`config.mk`:
```
export PLATFORM = ihp-sg13g2
export DESIGN_NAME = board_motion_flat
export DESIGN_NICKNAME = d
export VERILOG_FILES = /design/src/rtl/board_motion_if.sv /design/src/rtl/board_motion.sv /design/src/flat_wrapper.sv
export SDC_FILE = /design/constraint.sdc
export NUM_CORES = 1
export LEC_CHECK = 0
export BUFFER_PORTS_ARGS = -buffer_cell sg13g2_buf_2
export CAP_MARGIN = 20
export CORE_MARGIN = 22
export CORE_UTILIZATION = 30
export CTS_BUF_LIST = sg13g2_buf_8
export CTS_CLUSTER_DIAMETER = 100
export DETAILED_ROUTE_END_ITERATION = 6
export GPL_TIMING_DRIVEN = 0
export PLACE_DENSITY_LB_ADDON = 0.08
export SYNTH_ARGS = -nofsm -noshare
export SYNTH_HDL_FRONTEND = slang
export SYNTH_SLANG_ARGS = --single-unit
```
`constraint.sdc`:
```
create_clock -name Clk -period 3.14 [get_ports Clk]
set_clock_uncertainty 0.1 [all_clocks]
set_input_delay 0.628 -clock Clk [delete_from_list [all_inputs] [get_ports Clk]]
set_output_delay 0.628 -clock Clk [all_outputs]
set_load 0.02 [all_outputs]
```
`src/rtl/board_motion_if.sv`:
```
// Pixel/frame bus between the video timing logic and the moving-platform locator.
// master drives the frame strobe, trigger and pixel coordinates; slave returns board position and pixel hit.
interface board_motion_if;
    logic       frame_clk;
    logic       trigger;
    logic [9:0] DrawX;
    logic [9:0] DrawY;
    logic [9:0] board_y;
    logic       moving;
    logic       is_board;
    logic [9:0] board_address;

    modport master (
        output frame_clk, trigger, DrawX, DrawY,
        input  board_y, moving, is_board, board_address
    );

    modport slave (
        input  frame_clk, trigger, DrawX, DrawY,
        output board_y, moving, is_board, board_address
    );
endinterface

```
`src/rtl/board_motion.sv`:
```
// Moving platform: slides between Y_TOP and Y_BOT one STEP per frame tick, plus zero-latency pixel locator.
// Optional macro BOARD_HOLD_EN keeps the board at the bottom for HOLD_FRAMES ticks after arrival.
module board_motion #(
    parameter int BOARD_X = 556,
    parameter int BOARD_W = 68,
    parameter int BOARD_H = 12,
    parameter int Y_TOP   = 204,
    parameter int Y_BOT   = 252,
    parameter int STEP    = 2
`ifdef BOARD_HOLD_EN
    , parameter int HOLD_FRAMES = 30
`endif
) (
    input logic          Clk,
    input logic          Reset,
    board_motion_if.slave bus
);

    typedef enum logic [1:0] {REST_TOP, DOWN, REST_BOT, UP} state_t;

    state_t     state_q, state_d;
    logic [9:0] board_y_q, board_y_d;
    logic       moving_q, moving_d;
    logic       frame_q, frame_d;
    logic       tick;
    logic [10:0] y_ext;

`ifdef BOARD_HOLD_EN
    localparam int HCW = (HOLD_FRAMES < 1) ? 1 : $clog2(HOLD_FRAMES + 1);
    logic [HCW-1:0] hold_q, hold_d;
    logic           hold_done;
`endif

    always_ff @(posedge Clk) begin
        if (Reset) begin
            state_q   <= REST_TOP;
            board_y_q <= 10'(Y_TOP);
            moving_q  <= 1'b0;
            frame_q   <= 1'b0;
`ifdef BOARD_HOLD_EN
            hold_q    <= '0;
`endif
        end else begin
            state_q   <= state_d;
            board_y_q <= board_y_d;
            moving_q  <= moving_d;
            frame_q   <= frame_d;
`ifdef BOARD_HOLD_EN
            hold_q    <= hold_d;
`endif
        end
    end

    // Direction changes cost a whole frame: the reversing tick only switches state.
    always_comb begin
        frame_d   = bus.frame_clk;
        tick      = bus.frame_clk & ~frame_q;
        state_d   = state_q;
        board_y_d = board_y_q;
        y_ext     = {1'b0, board_y_q};
`ifdef BOARD_HOLD_EN
        hold_d    = hold_q;
        hold_done = (hold_q == '0);
`endif
        if (tick) begin
            case (state_q)
                REST_TOP: begin
                    if (bus.trigger) state_d = DOWN;
                end
                DOWN: begin
                    if (!bus.trigger) begin
                        state_d = UP;
                    end else if (y_ext + 11'(STEP) >= 11'(Y_BOT)) begin
                        board_y_d = 10'(Y_BOT);
                        state_d   = REST_BOT;
`ifdef BOARD_HOLD_EN
                        hold_d    = HCW'(HOLD_FRAMES);
`endif
                    end else begin
                        board_y_d = board_y_q + 10'(STEP);
                    end
                end
                REST_BOT: begin
`ifdef BOARD_HOLD_EN
                    if (!bus.trigger && hold_done) state_d = UP;
                    else if (!hold_done)           hold_d  = hold_q - HCW'(1);
`else
                    if (!bus.trigger) state_d = UP;
`endif
                end
                UP: begin
                    if (bus.trigger) begin
                        state_d = DOWN;
                    end else if (y_ext <= 11'(Y_TOP + STEP)) begin
                        board_y_d = 10'(Y_TOP);
                        state_d   = REST_TOP;
                    end else begin
                        board_y_d = board_y_q - 10'(STEP);
                    end
                end
                default: state_d = REST_TOP;
            endcase
        end
        moving_d = (state_d == DOWN) || (state_d == UP);
    end

    // Pixel locator works off the registered board_y so a whole frame sees one position.
    logic       x_in, y_in;
    logic [10:0] draw_x_ext, draw_y_ext, by_ext;
    logic [9:0] dx, dy, addr;

    always_comb begin
        draw_x_ext = {1'b0, bus.DrawX};
        draw_y_ext = {1'b0, bus.DrawY};
        by_ext     = {1'b0, board_y_q};
        x_in = (draw_x_ext >= 11'(BOARD_X)) && (draw_x_ext < 11'(BOARD_X + BOARD_W));
        y_in = (draw_y_ext >= by_ext) && (draw_y_ext < by_ext + 11'(BOARD_H));
        dx   = bus.DrawX - 10'(BOARD_X);
        dy   = bus.DrawY - board_y_q;
        addr = dx + dy * 10'(BOARD_W);
    end

    assign bus.board_y       = board_y_q;
    assign bus.moving        = moving_q;
    assign bus.is_board      = x_in && y_in;
    assign bus.board_address = (x_in && y_in) ? addr : 10'd0;

endmodule

```
`src/flat_wrapper.sv`:
```
// flat-port wrapper written by rule: the top's interface ports become plain ports
module board_motion_flat 
#(
    parameter int BOARD_X = 556,
    parameter int BOARD_W = 68,
    parameter int BOARD_H = 12,
    parameter int Y_TOP   = 204,
    parameter int Y_BOT   = 252,
    parameter int STEP    = 2

)
  (Clk, Reset, bus_frame_clk, bus_trigger, bus_DrawX, bus_DrawY, bus_board_y, bus_moving, bus_is_board, bus_board_address);
  board_motion_if bus_i ();
  input logic Clk;
  input logic Reset;
  input wire logic [$bits(bus_i.frame_clk)-1:0] bus_frame_clk;
  input wire logic [$bits(bus_i.trigger)-1:0] bus_trigger;
  input wire logic [$bits(bus_i.DrawX)-1:0] bus_DrawX;
  input wire logic [$bits(bus_i.DrawY)-1:0] bus_DrawY;
  output wire logic [$bits(bus_i.board_y)-1:0] bus_board_y;
  output wire logic [$bits(bus_i.moving)-1:0] bus_moving;
  output wire logic [$bits(bus_i.is_board)-1:0] bus_is_board;
  output wire logic [$bits(bus_i.board_address)-1:0] bus_board_address;
  assign bus_i.frame_clk = bus_frame_clk;
  assign bus_i.trigger = bus_trigger;
  assign bus_i.DrawX = bus_DrawX;
  assign bus_i.DrawY = bus_DrawY;
  assign bus_board_y = bus_i.board_y;
  assign bus_moving = bus_i.moving;
  assign bus_is_board = bus_i.is_board;
  assign bus_board_address = bus_i.board_address;
  board_motion #(.BOARD_X(BOARD_X), .BOARD_W(BOARD_W), .BOARD_H(BOARD_H), .Y_TOP(Y_TOP), .Y_BOT(Y_BOT), .STEP(STEP)) u_core (.Clk(Clk), .Reset(Reset), .bus(bus_i));
endmodule
```
==> results of run 1 <==
## state kept, by name, indices dropped and copies added, names as in the netlist
name / cells
u_core.frame_q: 1
u_core.bus.board_y: 9
u_core.state_q: 2
## cell type report
cell class,instances,area (sq um)
fill,871,7770
multi-input combinational,290,2980
sequential,12,588
timing repair buffer,63,544
buffer,16,154
tie,13,94.3
clock buffer,3,70.8
inverter,11,61.7
## path summary, 6_finish.rpt
check / start / end / slack [ps] / cells past startpoint
worst max register to register: u_core.bus.board_y[2] / u_core.bus.board_y[3] / 1310 / 12
worst min-delay path: u_core.bus.board_y[9] / u_core.bus.board_y[9] / 230 / 2
worst min register to register: u_core.bus.board_y[9] / u_core.bus.board_y[9] / 230 / 2
worst max-delay path: bus_DrawY[1] / bus_board_address[8] / 130 / 14
## worst register-to-register path, stage by stage (launching register included)
cell	delay, ps
dfrbpq_1	190
buf_8	90
buf_1	80
buf_1	150
o21ai_1	140
nor3_1	60
nor3_1	230
and2_1	140
buf_1	160
nand4_1	150
o21ai_1	60
and2_1	100
o21ai_1	60
## cells by family (layout without fill, tap and decap cells)
kind of cell           after synthesis  count (layout)
AO/OA/AOI/OAI                       96              96
XOR/XNOR                            43              43
buffers and inverters               27              93
flip-flops                          12              12
multiplexers                         3               3
other                                2              13
AND/OR/NAND/NOR                    148             148
## metal layers
layer,vias up,wire [um]
Metal1,1303,-
Metal2,1050,4770
Metal3,15,4210
Metal4,2,49
Metal5,-,4
## synthesized netlist by cell type, drive strengths merged, types with 5 or more instances
cell type / instances
a21o: 11
a21oi: 25
a221oi: 11
a22oi: 13
and2: 21
buf: 16
dfrbpq: 12
inv: 11
nand2: 29
nand2b: 13
nand3: 9
nand4: 5
nor2: 31
nor2b: 15
nor3: 15
o21ai: 36
xnor2: 32
xor2: 11
## power groups by stage
stage               Clock, uW  Combinational [uW]  Sequential (uW)
detailed placement          0                 146              205
floorplan                   0                 109              205
global route              117                 167              204
CTS                       111                 147              203
finish                    109                 150              203
global placement            0                 145              205
## timing repair
| item | 4_1_cts | 5_1_grt |
|---|---|---|
| gates resized for setup | 2 | 7 |
| setup buffers | 1 | 11 |
| pin swaps | 1 | 9 |
| endpoints found under the setup margin | 8 | 9 |
## stage by stage
stage | worst slack (ps) | utilization [%]
2_1_floorplan | 431 | -
3_3_place_gp | -13.5 | 34.6
3_5_place_dp | -91.4 | 35.0
4_1_cts | 14.7 | 35.7
5_1_grt | -9.17 | 36.6
6_report | 132 | 36.6
==> impl_metrics.csv, run 1 <==
group,metric,value,unit
power_and_ir_drop,powerDensity,103,nW/um^2
clocking,cts_hold_buf,0,
routing,drt_drc_violations_left,0,
critical_path,cpMaxStageDelayCell,"a221oi_1",
global_routing,metal4_usage,0,%
critical_path,cp_max_fo,6,
timing,finalMaxSlewViolations,0,
die,core,12300,sq um
finish,mostFrequentLayoutCells,"47 x buf_2, 36 x o21ai_1, 32 x xnor2_1, 30 x nor2_1, 29 x buf_1",
synth,synth-simple-area-share,33.8,%
finish,drive_gt1_share,15.4,%
die,rows,29,
clocking,clk_latency,130,ps
die,dieWidth,156,um
critical_path,path_buf_inv,4,
timing,tightest_slew,320,ps
synth,yosysWarningCount,1,
power_and_ir_drop,power_frac_seq,44.0,%
synth,synth.avg_cell_area,11.4,sq um
timing,fmax,332,MHz
place,hpwl,7520,um
hold_path,hold_class,"flop to flop",
finish,final_cell_count_no_fill,408,
routing,drtAntennaViolNets,0,
synth,ys.flop_type,"dfrbpq_1",
run,maxCapViolCount,0,
timing,hold_violations,0,
global_routing,track_usage,4.91,%
synth,yosys.area.top_type,"dfrbpq_1",
critical_path,cp_common_cell,"buf_2",
power_and_ir_drop,p_leak,0.492,uW
outcome,outcome,"finished, final reports clean",
synth,synth-seq-area-share,15.6,%
global_routing,grt-busiest-layer,"Metal2",
place,place.gp.congestion,0.493,
routing,via_per_inst,5.81,
die,tap_cells,0,
die,die_h,156,um
critical_path,crit_required,2410,ps
timing,setup_viol,0,
power_and_ir_drop,pwr-share-clk,23.6,%
synth,synth_top_cell_area_share,15.6,%
global_routing,grt_overflow,0,
routing,first_pass_iters,4,
finish,diodes,0,
finish,syn_to_final_growth,19.2,%
power_and_ir_drop,p_sw_share,25.9,%
synth,synth_seq_cells,12,
die,die-area,24400,sq um
synth,ys_types,31,
clocking,cts_root_buf,"buf_8",
power_and_ir_drop,power,463,uW
timing,min_period,3010,ps
critical_path,max_stage_delay,190,ps
timing,holdWs,234,ps
power_and_ir_drop,pwr-share-comb,32.5,%
clocking,clk_path_buf_depth,2,
global_routing,first_global_vias,2391,
synth,synth_cells,331,
clocking,numCtsBuffers,3,
routing,drt_wl_total,9030,um
place,dp_cells,393,
global_routing,grt_max_degree,9,
power_and_ir_drop,p_int,342,uW
critical_path,cp_cell_sequence,"buf_2 > nor2b_2 > buf_1 > a21o_1 > a22oi_1 > buf_2 > a221oi_1 > a21o_1 > a21oi_2 > or2_1 > a221oi_1 > xnor2_1 > and2_1 > buf_2",
routing,vias,2370,
power_and_ir_drop,ir_drop,2.86,mV
synth,synth_comb_area_leader,"simple AND/OR/NAND/NOR gates",
critical_path,cp_data_arrival_time,2280,ps
global_routing,metal3_usage,8.45,%
synth,syn_area,3770,sq um
synth,synth.mux.area_fraction,1.45,%
power_and_ir_drop,power.switching,120,uW
routing,drt-initial-drc-count,104,
timing,post-route-period-util,95.8,%
routing,routedWlPerCell,22.1,um
clocking,clock_sinks,12,
clocking,cts-htree-levels,1,
global_routing,antenna_found_initial,0,
global_routing,use_metal2,11.5,%
synth,synth_xor_area_share,16.6,%
critical_path,startpoint_type,"primary input",
place,placed_cell_area,4290,sq um
clocking,cts_tree,"done",
die,io_pins,46,
clocking,clkTransAtPathRegs,30,ps
finish,layout_commonest_cell,"buf_2",
timing,slew_headroom,87.2,%
timing,drv_fanout,0,
die,start_util,30.7,%
critical_path,worstSetupEndpointType,"output port",
critical_path,criticalPathCategory,"primary input to output port",
timing,fin_tns_setup,0,ps
place,numPortBuffers,43,
finish,layout.cell_area.non_filler,4490,sq um
critical_path,critPathTopFamily,"compound AO/OA/AOI/OAI gates",
global_routing,grt_pass1_wl,14000,um
synth,ys_top_cells_by_area,"dfrbpq_1 16%, xnor2_1 12%, o21ai_1 8.7%, nor2_1 6.0%, a21oi_1 5.8%",
synth,synth_compound_gate_area_share,26.6,%
finish,nNetsFinal,434,
Note: power is estimated with default switching activity, not from simulation.
==> run 2, diff against run 1 <==
- PLACE_DENSITY_LB_ADDON: 0.08 -> unset
- SLEW_MARGIN: unset -> 20
==> run 2 against run 1 <==
  * First-iteration DRC count grew 38%
  * Sequential share of layout area grew 0.14 points
  * Combinational power is essentially flat
  * Register-to-register slack gained 50 ps
  * Cell count shrank 0.98%
  * Worst setup slack lost 27 ps
  * Critical path depth is the same
  * Maximum frequency shrank 0.89%
  * Design area shrank 1.1%
  * Non-clock buffer count shrank 4
  * Largest power group unchanged
  * Wire length shrank 6.5%
==> impl_metrics.csv, run 2 (synthesized netlist as in run 1, its figures left out) <==
group,metric,value,unit
outcome,outcome,"finished, final reports clean",
power_and_ir_drop,pwr-share-comb,32.2,%
run,maxCapViolCount,0,
timing,min_period,3030,ps
power_and_ir_drop,power.switching,121,uW
critical_path,cp_max_fo,6,
clocking,clk_latency,130,ps
global_routing,grt_max_degree,9,
critical_path,cp_data_arrival_time,2310,ps
place,dp_cells,393,
critical_path,reg2reg_from,"u_core.bus.board_y[4]",
clocking,cts_tree,"done",
power_and_ir_drop,powerDensity,104,nW/um^2
timing,drv_fanout,0,
clocking,cts_hold_buf,0,
clocking,clock_sinks,12,
critical_path,cp_cell_sequence,"buf_2 > inv_1 > a221oi_1 > buf_2 > buf_1 > o21ai_1 > buf_1 > mux2_1 > and2_1 > nand2_1 > a221oi_1 > xnor2_1 > and2_1 > buf_2",
global_routing,track_usage,4.46,%
timing,hold_violations,0,
die,tap_cells,0,
routing,drt_drc_violations_left,0,
routing,drt_wl_total,8440,um
critical_path,reg2reg_slack,1360,ps
die,core,12300,sq um
global_routing,first_global_vias,2259,
routing,drt-initial-drc-count,143,
finish,largest_reg_flops,9,
critical_path,critPathTopFamily,"buffers and inverters",
critical_path,criticalPathCategory,"primary input to output port",
finish,mostFrequentLayoutCells,"48 x buf_2, 36 x o21ai_1, 32 x xnor2_1, 31 x nor2_1, 29 x nand2_1",
die,die_h,156,um
timing,fmax,330,MHz
routing,via_per_inst,5.87,
timing,rsz0062_at_grt,"yes",
critical_path,cp_common_cell,"buf_2",
critical_path,path_depth,14,
critical_path,r2r-end,"u_core.bus.board_y[3]",
timing,tightest_slew,327,ps
power_and_ir_drop,ir_drop,0.797,mV
critical_path,reg2reg_depth,11,
timing,post-route-period-util,96.6,%
die,start_util,30.7,%
critical_path,max_stage_delay,200,ps
power_and_ir_drop,p_int,341,uW
critical_path,critPathLaunch,"bus_DrawY[2]",
finish,diodes,0,
clocking,cts_root_buf,"buf_8",
global_routing,antenna_found_initial,0,
hold_path,hold_class,"flop to flop",
critical_path,crit_required,2410,ps
critical_path,endpoint,"bus_board_address[8]",
critical_path,cpMaxStageDelayCell,"a221oi_1",
power_and_ir_drop,pwr-share-clk,23.8,%
finish,drive_gt1_share,14.6,%
finish,nNetsFinal,430,
die,die-area,24400,sq um
finish,syn_to_final_growth,17.9,%
finish,layout_commonest_cell,"buf_2",
die,dieWidth,156,um
routing,first_pass_iters,4,
clocking,numCtsBuffers,3,
clocking,cts-htree-levels,1,
place,place.gp.congestion,0.508,
routing,drtAntennaViolNets,0,
timing,slew_headroom,86.9,%
die,io_pins,46,
place,hpwl,7080,um
power_and_ir_drop,p_sw_share,26.1,%
critical_path,path_buf_inv,6,
die,rows,29,
finish,final_cell_count_no_fill,404,
timing,fin_tns_setup,0,ps
clocking,clkTransAtPathRegs,30,ps
global_routing,grt_overflow,0,
routing,routedWlPerCell,20.9,um
global_routing,grt_pass1_wl,13000,um
power_and_ir_drop,power,462,uW
timing,finalMaxSlewViolations,0,
finish,post-route-util,36.2,%
place,numPortBuffers,43,
power_and_ir_drop,power_frac_seq,44.0,%
timing,setup_viol,0,
critical_path,startpoint_type,"primary input",
critical_path,worstSetupEndpointType,"output port",
clocking,clk_path_buf_depth,2,
routing,vias,2371,
power_and_ir_drop,p_leak,0.496,uW
run 2: cell count changes in the layout (fill, tap and decap cells not counted), sizes merged:
| cell | change |
|---|---|
| buf | -4 |
run 2: layout make-up:
type | count | area [sq um]
inverters | 11 | 59.9
flip-flops and latches | 12 | 588
tie cells | 13 | 94.3
repair buffers | 59 | 510
clock buffers | 3 | 70.8
multi-input cells | 290 | 2960
plain buffers | 16 | 154
fillers | 874 | 7820
run 2: tightest hold or removal path: cells and delay by family, from the launching register on:
family           cells  cell delay (ps)
AND/OR/NAND/NOR      1               60
flip-flops           1              210
AO/OA/AOI/OAI        1               30
run 2: power by group through the flow:
stage / registers, uW / clock network, uW / logic, uW
after floorplan: 205 / 0 / 109
after global placement: 205 / 0 / 141
after detailed placement: 205 / 0 / 145
after CTS: 203 / 114 / 147
after global routing: 203 / 119 / 165
final: 203 / 110 / 149
run 2: how the worst min path moves through the flow:
stage	startpoint	endpoint	slack [ps]	depth (start not counted)
6_report	u_core.bus.board_y[9]	u_core.bus.board_y[9]	240	2
3_3_place_gp	u_core.bus.board_y[9]	u_core.bus.board_y[9]	240	2
5_1_grt	u_core.bus.board_y[9]	u_core.bus.board_y[9]	270	2
3_5_place_dp	u_core.bus.board_y[9]	u_core.bus.board_y[9]	230	2
2_1_floorplan	u_core.bus.board_y[9]	u_core.bus.board_y[9]	240	2
4_1_cts	u_core.bus.board_y[9]	u_core.bus.board_y[9]	240	2
run 2: what timing repair did:
action,in CTS,in global routing
pin swaps,1,3
setup endpoints to repair,7,9
setup buffers,2,6
resized for setup,0,4
gates cloned,0,0
run 2: routing by layer:
layer	wire length (um)	up-vias	share of wire (%)	track usage [%]
Metal5	0	-	0	0
Metal4	91	0	1.1	0
Metal3	3630	27	43	6.78
Metal2	4720	1051	56	11.6
Metal1	-	1293	-	-
run 2: per-stage QoR:
step | worst slack (ps) | cell area, sq um | hold WS [ps]
5_1_grt | -21.8 | 4440 | 271
4_1_cts | 25.0 | 4380 | 240
2_1_floorplan | 431 | 3850 | 242
3_5_place_dp | -32.8 | 4290 | 231
3_3_place_gp | 47.5 | 4240 | 236
6_report | 106 | 4440 | 238
